<file path="src/rtl/prog_loader_arbiter.sv">
// RAM write-port arbiter between the CPU and a host byte-stream loader.
// Halts the CPU, streams bytes to RAM from address 0, then resets and releases the CPU.
//
// Ports:
//   clk, rst                  clock, synchronous active-high reset
//   prog_mode                 host programming-session request (level)
//   host_valid/data/last      host byte stream, host_ready = byte accepted
//   cpu_addr/wdata/we         CPU-side RAM request (MAR, bus, decoder ri)
//   cpu_hlt                   CPU halted acknowledge
//   cpu_halt_req, cpu_rst_n   CPU halt request, active-low CPU reset
//   cpu_grant                 1 while the CPU owns the RAM port
//   ram_addr/wdata/we         RAM write/address port
//   load_count                bytes written in the last/current session
//   done, err_abort           normal-finish pulse, sticky abort flag
module prog_loader_arbiter #(
  parameter int ADDR_W     = 4,
  parameter int DATA_W     = 8,
  parameter int SETTLE     = 1,
  parameter int RST_CYCLES = 2
) (
  input  logic              clk,
  input  logic              rst,
  input  logic              prog_mode,
  input  logic              host_valid,
  input  logic [DATA_W-1:0] host_data,
  input  logic              host_last,
  output logic              host_ready,
  input  logic [ADDR_W-1:0] cpu_addr,
  input  logic [DATA_W-1:0] cpu_wdata,
  input  logic              cpu_we,
  input  logic              cpu_hlt,
  output logic              cpu_halt_req,
  output logic              cpu_rst_n,
  output logic              cpu_grant,
  output logic [ADDR_W-1:0] ram_addr,
  output logic [DATA_W-1:0] ram_wdata,
  output logic              ram_we,
  output logic [ADDR_W:0]   load_count,
  output logic              done,
  output logic              err_abort
);

  localparam int SCW = (SETTLE > 1) ? $clog2(SETTLE) : 1;
  localparam int RCW = (RST_CYCLES > 1) ? $clog2(RST_CYCLES) : 1;

  typedef enum logic [2:0] {
    S_RUN,
    S_WAIT_HALT,
    S_LOAD_IDLE,
    S_LOAD_SETUP,
    S_LOAD_WRITE,
    S_RELEASE
  } state_t;

  state_t            r_state;
  state_t            w_next;
  logic [ADDR_W-1:0] r_ptr;
  logic [DATA_W-1:0] r_data;
  logic              r_last;
  logic [SCW-1:0]    r_settle;
  logic [RCW-1:0]    r_rst_cnt;
  logic              r_cpu_rst_n;
  logic [ADDR_W:0]   r_count;
  logic              r_done;
  logic              r_err;
  logic              w_wr_end;
  logic              w_enter_rel;

  // A write ends the session on the tagged last byte, on the top
  // address (the pointer must never wrap), or when the host has
  // abandoned the session.
  assign w_wr_end    = r_last | (&r_ptr) | r_err | ~prog_mode;
  assign w_enter_rel = (w_next == S_RELEASE) && (r_state != S_RELEASE);

  always_comb begin
    w_next       = r_state;
    host_ready   = 1'b0;
    cpu_grant    = 1'b0;
    cpu_halt_req = 1'b1;
    ram_addr     = r_ptr;
    ram_wdata    = r_data;
    ram_we       = 1'b0;
    unique case (r_state)
      S_RUN: begin
        cpu_grant    = 1'b1;
        cpu_halt_req = 1'b0;
        ram_addr     = cpu_addr;
        ram_wdata    = cpu_wdata;
        ram_we       = cpu_we;
        if (prog_mode) w_next = S_WAIT_HALT;
      end
      S_WAIT_HALT: begin
        if (!prog_mode)   w_next = S_RUN;
        else if (cpu_hlt) w_next = S_LOAD_IDLE;
      end
      S_LOAD_IDLE: begin
        host_ready = 1'b1;
        if (host_valid)     w_next = S_LOAD_SETUP;
        else if (!prog_mode) w_next = S_RELEASE;
      end
      S_LOAD_SETUP: begin
        if (r_settle == '0) w_next = S_LOAD_WRITE;
      end
      S_LOAD_WRITE: begin
        // A reset arriving in the write cycle drops the write.
        ram_we = ~rst;
        w_next = w_wr_end ? S_RELEASE : S_LOAD_IDLE;
      end
      S_RELEASE: begin
        if (r_cpu_rst_n && !prog_mode) w_next = S_RUN;
      end
      default: w_next = S_RUN;
    endcase
  end

  always_ff @(posedge clk) begin
    if (rst) begin
      r_state     <= S_RUN;
      r_ptr       <= '0;
      r_data      <= '0;
      r_last      <= 1'b0;
      r_settle    <= '0;
      r_rst_cnt   <= '0;
      r_cpu_rst_n <= 1'b0;
      r_count     <= '0;
      r_done      <= 1'b0;
      r_err       <= 1'b0;
    end else begin
      r_state <= w_next;
      r_done  <= 1'b0;
      unique case (r_state)
        S_RUN: r_cpu_rst_n <= 1'b1;
        S_WAIT_HALT: begin
          if (w_next == S_LOAD_IDLE) begin
            r_ptr   <= '0;
            r_count <= '0;
            r_err   <= 1'b0;
          end
        end
        S_LOAD_IDLE: begin
          if (w_next == S_LOAD_SETUP) begin
            r_data   <= host_data;
            r_last   <= host_last;
            r_settle <= SCW'(SETTLE - 1);
          end else if (w_next == S_RELEASE) begin
            r_err <= 1'b1;
          end
        end
        S_LOAD_SETUP: begin
          if (!prog_mode) r_err <= 1'b1;
          if (r_settle != '0) r_settle <= r_settle - SCW'(1);
        end
        S_LOAD_WRITE: begin
          r_count <= r_count + (ADDR_W+1)'(1);
          if (!prog_mode) r_err <= 1'b1;
          if (w_next == S_LOAD_IDLE) r_ptr <= r_ptr + ADDR_W'(1);
        end
        S_RELEASE: begin
          if (r_rst_cnt != '0) r_rst_cnt <= r_rst_cnt - RCW'(1);
          else                 r_cpu_rst_n <= 1'b1;
          if (w_next == S_RUN) r_done <= ~r_err;
        end
        default: ;
      endcase
      // Entering RELEASE starts the CPU reset window.
      if (w_enter_rel) begin
        r_cpu_rst_n <= 1'b0;
        r_rst_cnt   <= RCW'(RST_CYCLES - 1);
      end
    end
  end

  assign cpu_rst_n  = r_cpu_rst_n;
  assign load_count = r_count;
  assign done       = r_done;
  assign err_abort  = r_err;

endmodule
</file>
<file path="config.mk">
export PLATFORM = asap7
export DESIGN_NAME = prog_loader_arbiter
export DESIGN_NICKNAME = d
export VERILOG_FILES = /design/src/rtl/prog_loader_arbiter.sv
export SDC_FILE = /design/constraint.sdc
export NUM_CORES = 1
export LEC_CHECK = 0
export BUFFER_PORTS_ARGS = -buffer_cell BUFx4_ASAP7_75t_R
export CORE_MARGIN = 3
export CORE_UTILIZATION = 40
export CORNER = WC
export DETAILED_ROUTE_END_ITERATION = 10
export PLACE_DENSITY_LB_ADDON = 0.2
export SLEW_MARGIN = 20
export SYNTH_ARGS = -nofsm -noshare
export SYNTH_HDL_FRONTEND = slang
export SYNTH_SLANG_ARGS = --single-unit
</file>
<file path="constraint.sdc">
# times in ps, capacitances in fF
create_clock -name clk -period 1120 [get_ports clk]
set_input_delay 112 -clock clk [delete_from_list [all_inputs] [get_ports clk]]
set_output_delay 112 -clock clk [all_outputs]
set_load 1 [all_outputs]
</file>
# Word level (Yosys, flattened, before mapping)
# Index checks and enable logic that the tools add are counted.
# op_classes
addsub,4
eq_ne,16
mux,33
n_bitwise,8
reduce_logical,20
# op_table
cell,n
3-bit 2-to-1 mux,8
3-bit case mux with 6 select lines,1
2-bit inequality test (second input constant),7
1-bit 2-to-1 mux,13
3-bit by 2-bit equality test with 1-bit output (second input constant),4
4-bit 2-to-1 mux,3
5-bit case mux with 2 select lines,1
3-bit equality test (second input constant),3
8-bit 2-to-1 mux,1
4-bit case mux with 2 select lines,1
2-bit AND reduction,4
2-bit nonzero test,4
3-bit zero test,2
1-bit case mux with 2 select lines,3
5-bit by 1-bit adder with 5-bit output (second input constant),1
5-bit 2-to-1 mux,1
1-bit NOT,5
5-bit AND reduction,1
4-bit by 1-bit adder with 4-bit output (second input constant),1
4-bit AND reduction,1
2-bit OR reduction,2
3-bit by 1-bit equality test with 1-bit output (second input constant),1
3-bit inequality test (second input constant),1
1-bit OR,3
other kinds (7),9
# word_totals
reg_bits,26
inputBits,27
elab_cells,91

# Depth between registers and ports, before layout
# Gate-level depths: netlist of the first run.
# depth
ltp_word,10
depth_mapped,7
ltp_nobuf,5

# Least setup slack after synthesis of the first run
# No wires, ideal clock.
# synth_timing
path_type,input port to flip-flop
startpoint,input port prog_mode
endpoint,register r_data[0]
arrival_ps,390.8
required_ps,1093.1
slack_ps,702.3
cell_stages,7
cell_sequence,AND3x1 -> AND5x1 -> OR3x1 -> BUFx6f -> AO21x1 -> OA211x2 -> BUFx6f
# synth_via
elab_chain_cells,6
# synth_rtl
element,line_no,rtl
from (decl),23,"input logic prog_mode,"
1-bit NOT or 1-bit zero test (tied branches),--,
1-bit OR or 1-bit logical AND (tied branches),"72, 110",
"3-bit 2-to-1 mux, on equally long branches","107, 110",
3-bit case mux with 6 select lines *,83,unique case (r_state)
3-bit by 2-bit equality test with 1-bit output *,141,if (w_next == S_LOAD_SETUP) begin
2-bit AND reduction (no line) *,--,
to (signal assigned),142,r_data <= host_data;
to (decl),58,logic [DATA_W-1:0] r_data;
# Every way passes the cells marked *; elsewhere a longest branch is shown, timed or not.
# A chain may end at the register's enable or synchronous reset.

# Worst setup path after layout of the first run
# layout_timing
startpoint,register r_state[2]
endpoint,output port ram_addr[2]
# layout_via
elab_chain_cells,2
# layout_rtl
element,line_no,rtl
from (decl),55,state_t r_state;
from (signal assigned),129,r_state <= w_next;
3-bit zero test,83,
4-bit 2-to-1 mux,83,
to (decl),35,"output logic [ADDR_W-1:0] ram_addr,"
# Every way passes these cells.

==> results.yml, run 1 <==
run_status:
  outcome: "complete, no violations"
pwr:
  switchingPower_w: 0.0000103
  p_sw_frac: 0.253
  p_comb_frac: 0.253
  sequentialPowerShare: 0.527
  clock_power_share: 0.221
  vdd_ir_drop_max_v: 0.000453
  p_int_w: 0.0000300
  leakage_nw: 362
  power_density_nw_per_um2: 1540
floorplan:
  coreArea_um2: 51.2
  pin_count: 51
  fp.dieArea_um2: 178
  placementRows: 26
  initial_core_util: 0.423
  die_h_um: 13.4
  die_x_um: 13.4
global_route:
  grt_overflow: 0
  grt_pass1_wl_um: 798
  track_usage: 0.0354
  grt_pass1_vias: 1536
  grt_max_degree: 18
detailed_routing:
  avgRoutedWirePerCell_um: 1.92
  wl_um: 522
  ant_nets: 0
  drt_iter0_drc: 39
  vias: 1637
  dr.pass1.iters: 3
  via_per_inst: 6.02
  drc: 0
synthesis:
  async_flop_share: 0
  synth_comb_area_leader: "compound AO/OA/AOI/OAI gates"
  synthXorXnorAreaFrac: 0.00741
  synthFlopType: "DFFHQNx1"
  synth_fp_nets: 211
  ys_ff_latch: 25
  syn_avg_cell_area_um2: 0.118
  synth-adder-area-share: 0
  yosysSeqAreaShare: 0.337
  syn_inst: 184
  synth_warnings: 1
  synth_cell_types: 27
  syn-cell-area_um2: 21.7
  synthSimpleGateAreaFrac: 0.241
  synth_compound_area_frac: 0.257
sta:
  fin_skew_ps: 7.11
  fin_ws_ps: 491
  period_share: 0.562
  min_period_ps: 629
  tightest_slew_ps: 175
  slew_headroom: 0.453
  drv_slew: 0
  finalSetupTns_ps: 0
  fmax_mhz: 1590
  hold_viol: 0
  rsz0062_at_grt: "false"
  setup_viol: 0
clocking:
  numCtsBuffers: 3
  cts_tree: "done"
  post-cts-setup-buffer-count: 0
  htreeDepth: 1
  cts_sinks: 25
  cts_buffer_depth: 2
  cts.hold.buffers_added: 0
  clk_latency_ps: 74
  path_clk_slew_ps: 65
  ctsResizeCount: 0
  cts_root_buf: "BUFx2"
cells_and_area:
  mostFrequentLayoutCell: "BUFx4"
  n_antenna_cell: 0
  syn2layout_area_growth_pct: 22.2
  finalNonFillerCells: 272
  layout.nets: 248
  final.fill_count: 310
  mostFrequentLayoutCells: "50 x BUFx4, 30 x INVx1, 28 x AO21x1, 25 x DFFHQNx1, 16 x AND2x2"
  drive_gt1_frac: 0.436
placed_design:
  place.gp.congestion: 0.500
  io_buffers: 50
  placed_cells: 268
  hpwlAfterDp_um: 431
  pre_cts_ws_ps: 582
worst_setup_path:
  worstReg2RegStart: "r_ptr[3]"
  rr_worst_depth: 5
  slowest_stage: "AND3x1"
  startpoint: "r_state[2]"
  rrSetupSlack_ps: 641
  cpPeakStageDelay_ps: 123
  endpoint_kind: "primary output"
  cp_max_fo: 17
  required_ps: 1008
  crit_type: "register to primary output"
  r2r-end: "r_data[6]"
  crit_chain: "AND3x1, INVx1, AO21x1, BUFx4"
  arrival_ps: 517
  setup.worst_path.end: "ram_addr[2]"
  start_kind: "register"
min_path:
  hold_class: "primary input to register"
  min-delay-start: "rst"
flow_run:
  drv_cap: 0
Yosys cell counts, types with 2 or more instances:
cell	instances	share of area
OA21x2	9	0.042
DFFHQNx1	25	0.34
AND4x1	3	0.014
BUFx6f	10	0.067
AO21x1	28	0.11
OR2x2	6	0.024
INVx1	30	0.061
OR3x1	6	0.024
AO32x1	2	0.011
AND3x1	8	0.032
NOR2x1	6	0.024
OR4x1	4	0.019
BUFx2	6	0.020
NAND2x1	3	0.012
AOI21x1	3	0.016
AND2x2	16	0.065
OA211x2	9	0.048
worst max-delay path: cells and delay by family, from the launching register on:
family,cells,cell delay (ps)
buffers and inverters,2,143
AND/OR/NAND/NOR,1,123
flip-flops,1,122
AO/OA/AOI/OAI,1,51
metal layers:
| metal | wire length [um] | global-route usage | up-vias |
|---|---|---|---|
| M1 | - | - | 681 |
| M2 | 218 | 0.0786 | 820 |
| M3 | 199 | 0.0558 | 91 |
| M4 | 54 | 0.0197 | 45 |
| M5 | 50 | 0.0212 | 0 |
| M6 | 0 | 0 | 0 |
| M7 | 0 | 0 | - |
registers in the layout, summed over array words and instances, names as in the netlist:
| signal | cells |
|---|---|
| r_data | 8 |
| load_count | 5 |
| r_ptr | 4 |
| r_state | 3 |
| cpu_rst_n | 1 |
| done | 1 |
| err_abort | 1 |
| r_last | 1 |
| r_rst_cnt | 1 |
kinds of logic after synthesis:
kind of cell           count (synthesis)
AND/OR/NAND/NOR                       55
buffers and inverters                 48
AO/OA/AOI/OAI                         55
XOR/XNOR                               1
flip-flops                            25
stage by stage:
step           hold WS (ps)  instance area [um^2]   util  power (W)
6_report               64.3                  26.5  0.517  0.0000407
5_1_grt                60.4                  26.5  0.517  0.0000420
4_1_cts                64.0                  26.5  0.517  0.0000409
3_5_place_dp           93.4                  26.2  0.511  0.0000327
3_3_place_gp           93.4                  26.2  0.511  0.0000327
2_1_floorplan          86.3                  21.7      -  0.0000282
cell type report:
| cell class | instances | area [um^2] | share of cell area |
|---|---|---|---|
| repair buffers | 50 | 5.10 | 0.193 |
| clock buffers | 4 | 0.292 | 0.0110 |
| well taps | 52 | 1.52 | 0.0573 |
| inverters | 30 | 1.31 | 0.0496 |
| flip-flops and latches | 25 | 7.29 | 0.275 |
| multi-input cells | 111 | 10.9 | 0.414 |
worst min path at each step:
| stage | to | slack, ps | cells past startpoint |
|---|---|---|---|
| 2_1_floorplan | done | 86 | 1 |
| 5_1_grt | r_state[2] | 60 | 2 |
| 4_1_cts | r_state[2] | 64 | 2 |
| 3_3_place_gp | cpu_rst_n | 93 | 1 |
| 6_report | r_ptr[0] | 64 | 2 |
| 3_5_place_dp | cpu_rst_n | 93 | 1 |
power by group through the flow:
stage | registers, W | clock network [W] | logic [W]
after floorplan | 0.0000223 | 0 | 0.00000592
after global placement | 0.0000223 | 0 | 0.0000104
after detailed placement | 0.0000223 | 0 | 0.0000104
after CTS | 0.0000214 | 0.00000906 | 0.0000105
after global routing | 0.0000215 | 0.00000966 | 0.0000109
final | 0.0000214 | 0.00000898 | 0.0000103
Note: power is estimated with default switching activity, not from simulation.
==> run 2, diff against run 1 <==
Clock period 1120 ps to 590 ps, I/O delays scaled along.
==> results.yml, run 2 (synthesis gave the netlist of run 1 again) <==
floorplan:
  fp.dieArea_um2: 178
  die_h_um: 13.4
  placementRows: 26
  pin_count: 51
  die_x_um: 13.4
  initial_core_util: 0.423
  coreArea_um2: 51.2
sta:
  finalSetupTns_ps: 0
  slew_headroom: 0.519
  drv_slew: 0
  setup_viol: 0
  fmax_mhz: 1920
  min_period_ps: 521
  period_share: 0.883
  hold_viol: 0
  tightest_slew_ps: 154
  fin_skew_ps: 6.96
  rsz0062_at_grt: "false"
cells_and_area:
  mostFrequentLayoutCells: "50 x BUFx4, 30 x INVx1, 28 x AO21x1, 25 x DFFHQNx1, 16 x AND2x2"
  multi_input_comb_area_um2: 10.9
  post-route-util: 0.521
  drive_gt1_frac: 0.439
  n_antenna_cell: 0
  largest_reg_flops: 8
  seq_area_um2: 7.29
  finalNonFillerCells: 273
  fin_area_um2: 26.7
  layout.nets: 249
  mostFrequentLayoutCell: "BUFx4"
  largest-register: "r_data"
  syn2layout_area_growth_pct: 23.2
  final.fill_count: 281
clocking:
  clk_latency_ps: 75
  cts.hold.buffers_added: 0
  post-cts-setup-buffer-count: 0
  path_clk_slew_ps: 68
  numCtsBuffers: 3
  ctsResizeCount: 0
  cts_sinks: 25
  htreeDepth: 1
  cts_buffer_depth: 2
  cts_tree: "done"
  cts_root_buf: "BUFx2"
global_route:
  track_usage: 0.0347
  grt_pass1_wl_um: 785
  grt_overflow: 0
  grt_pass1_vias: 1498
  grt_max_degree: 18
detailed_routing:
  drc: 0
  via_per_inst: 5.97
  wl_um: 511
  drt_iter0_drc: 40
  dr.pass1.iters: 4
  ant_nets: 0
  avgRoutedWirePerCell_um: 1.87
  vias: 1629
placed_design:
  io_buffers: 50
  place_area_um2: 26.2
  placed_cells: 269
  place.gp.congestion: 0.495
  hpwlAfterDp_um: 428
worst_setup_path:
  start_kind: "register"
  rr_worst_depth: 5
  cp_max_fo: 12
  r2r-end: "r_data[7]"
  required_ps: 531
  rrSetupSlack_ps: 116
  endpoint_kind: "primary output"
  cpPeakStageDelay_ps: 122
  startpoint: "r_state[2]"
  crit_chain: "AND3x1, INVx1, AO21x1, BUFx4"
  slowest_stage: "DFFHQNx1"
  crit_type: "register to primary output"
  arrival_ps: 462
  worstReg2RegStart: "r_ptr[3]"
min_path:
  worstHoldEndpoint: "r_rst_cnt"
  min-delay-start: "rst"
  hold_class: "primary input to register"
  holdPathStages: 2
pwr:
  leakage_nw: 367
  vdd_ir_drop_max_v: 0.000979
  power_density_nw_per_um2: 3070
run_status:
  outcome: "complete, no violations"
flow_run:
  drv_cap: 0
[run 2: cell count changes in the layout (fill, tap and decap cells not counted)]
| cell | delta |
|---|---|
| BUFx10 | +1 |
[run 2: cell type report]
cell class | instances | share of cell area
multi-input combinational | 111 | 0.411
clock buffer | 4 | 0.0159
tap | 52 | 0.0569
sequential | 25 | 0.273
timing repair buffer | 51 | 0.194
inverter | 30 | 0.0492
[run 2: worst max path at each step]
| stage | depth (start not counted) | slack (ps) | end |
|---|---|---|---|
| after floorplan | 7 | 176 | r_data[2] |
| after detailed placement | 5 | 127 | r_data[2] |
| final | 4 | 69 | ram_wdata[0] |
| after CTS | 4 | 66 | ram_wdata[2] |
| after global routing | 4 | 42 | ram_addr[0] |
| after global placement | 5 | 136 | r_data[2] |
[run 2: critical path, delay by kind of cell (launching register included)]
| family | cells | cell delay [ps] |
|---|---|---|
| buffers and inverters | 2 | 121 |
| DFF | 1 | 122 |
| and+or+nand+nor | 1 | 93 |
| AOI/OAI and AO/OA | 1 | 48 |
[run 2: power breakdown]
part / internal (W) / total, W / switching (W) / leakage, nW
sequential: 0.0000400 / 0.0000406 / 0.000000563 / 63.6
clock: 0.00000972 / 0.0000219 / 0.0000121 / 7.07
combinational: 0.0000117 / 0.0000193 / 0.00000729 / 296
total: 0.0000614 / 0.0000817 / 0.0000200 / 367
[run 2: layer usage]
layer	global-route usage	routed length [um]	share of wire
M3	0.0541	192	0.38
M5	0.0182	45	0.088
M6	0	0	0
M7	0	0	0
M2	0.0788	207	0.41
M4	0.0206	66	0.13
[run 2: metrics by stage]
step / power, W / hold WS, ps / setup WS (ps)
after floorplan: 0.0000532 / 85.0 / 176
after global placement: 0.0000619 / 93.9 / 136
after detailed placement: 0.0000619 / 95.1 / 127
after CTS: 0.0000824 / 8.27 / 66.4
after global routing: 0.0000844 / 6.10 / 41.9
final: 0.0000817 / 8.86 / 68.7
==> run 3, diff against run 2 <==
Settings changed: CORE_UTILIZATION 40 to 45.
==> results.yml, run 3 (synthesis gave the netlist of run 1 again) <==
floorplan:
  fp.dieArea_um2: 167
  initial_core_util: 0.483
  die_h_um: 12.9
  die_x_um: 12.9
  pin_count: 51
  coreArea_um2: 44.8
  placementRows: 24
detailed_routing:
  wl_m4_um: 69
  wl_m2_um: 194
  dr.pass1.iters: 2
  drt_iter0_drc: 15
  routed.top_layer: "M5"
  avgRoutedWirePerCell_um: 1.95
  ant_nets: 0
  vias: 1692
  m3_length_um: 213
  wl_um: 525
  drc: 0
  via_per_inst: 6.29
cells_and_area:
  final.fill_count: 248
  mostFrequentLayoutCell: "BUFx4"
  drive_gt1_frac: 0.439
  finalNonFillerCells: 269
  n_antenna_cell: 0
  layout.nets: 249
  largest_reg_flops: 8
  largest-register: "r_data"
  syn2layout_area_growth_pct: 23.7
  mostFrequentLayoutCells: "50 x BUFx4, 30 x INVx1, 28 x AO21x1, 25 x DFFHQNx1, 16 x AND2x2"
placed_design:
  placed_cells: 265
  place.gp.congestion: 0.490
  hpwlAfterDp_um: 447
  io_buffers: 50
worst_setup_path:
  endpoint_kind: "primary output"
  arrival_ps: 457
  worstReg2RegStart: "r_state[0]"
  r2r-end: "r_data[2]"
  rr_worst_depth: 5
  rrSetupSlack_ps: 118
  start_kind: "register"
  required_ps: 531
  cp_max_fo: 12
  crit_type: "register to primary output"
sta:
  finalSetupTns_ps: 0
  rsz0062_at_grt: "false"
  fmax_mhz: 1940
  fin_skew_ps: 7.82
  min_period_ps: 516
  tightest_slew_ps: 155
  drv_slew: 0
  slew_headroom: 0.517
  hold_viol: 0
  setup_viol: 0
  period_share: 0.875
clocking:
  cts_buffer_depth: 2
  path_clk_slew_ps: 72
  cts_root_buf: "BUFx2"
  cts_tree: "done"
  post-cts-setup-buffer-count: 0
  htreeDepth: 1
  cts_sinks: 25
  ctsResizeCount: 0
  clk_latency_ps: 77
  cts.hold.buffers_added: 0
  numCtsBuffers: 3
global_route:
  grt_pass1_wl_um: 794
  grt_overflow: 0
  grt_max_degree: 18
  grt_pass1_vias: 1565
  track_usage: 0.0371
pwr:
  vdd_ir_drop_max_v: 0.00107
  power_density_nw_per_um2: 3360
  leakage_nw: 372
min_path:
  hold_class: "primary input to register"
  min-delay-start: "rst"
  worstHoldEndpoint: "r_rst_cnt"
  holdPathStages: 2
flow_run:
  drv_cap: 0
run_status:
  outcome: "complete, no violations"
[run 3: cell types whose count changed in the layout (fill, tap and decap cells not counted)]
cell,before,now
BUFx10,1,0
BUFx24,0,1
[run 3: where the power goes]
part            total, W  internal, W  switching, W
Sequential     0.0000406    0.0000400   0.000000573
Combinational  0.0000193    0.0000117    0.00000733
Clock          0.0000302    0.0000174     0.0000127
[run 3: how the worst max path moves through the flow]
stage | start | end | slack, ps | depth (start not counted)
floorplan | r_ptr[3] | r_data[2] | 176 | 7
CTS | r_state[2] | ram_wdata[3] | 69 | 4
global route | r_state[2] | ram_wdata[3] | 52 | 4
finish | r_state[2] | ram_wdata[3] | 74 | 4
detailed placement | r_ptr[0] | r_data[0] | 126 | 5
global placement | r_ptr[0] | r_data[5] | 139 | 5
[run 3: critical path: stages (launching register included)]
cell      delay (ps)
DFFHQNx1         126
AND3x1            88
INVx1             75
AO21x1            49
BUFx4             41
[run 3: routing by layer]
layer | vias up | track usage
M5 | 0 | 0.0211
M7 | - | 0
M1 | 683 | -
M4 | 38 | 0.0217
M2 | 859 | 0.0748
M6 | 0 | 0
M3 | 112 | 0.0657
[run 3: final cells by class]
cell class / count / area, um^2 / area share
clock buffer: 4 / 0.656 / 0.0245
tap: 48 / 1.40 / 0.0523
inverter: 30 / 1.31 / 0.0490
timing repair buffer: 51 / 5.18 / 0.193
multi-input combinational: 111 / 10.9 / 0.409
sequential: 25 / 7.29 / 0.272
[run 3: stage by stage]
stage	setup WS (ps)	util	power [W]	area (um^2)	hold WS [ps]
3_3_place_gp	139	0.583	0.0000617	26.1	93.2
2_1_floorplan	176	-	0.0000532	21.7	85.0
5_1_grt	52.2	0.598	0.0000925	26.8	1.82
3_5_place_dp	126	0.583	0.0000619	26.1	94.7
6_report	73.9	0.598	0.0000901	26.8	6.66
4_1_cts	68.8	0.598	0.0000906	26.8	6.33
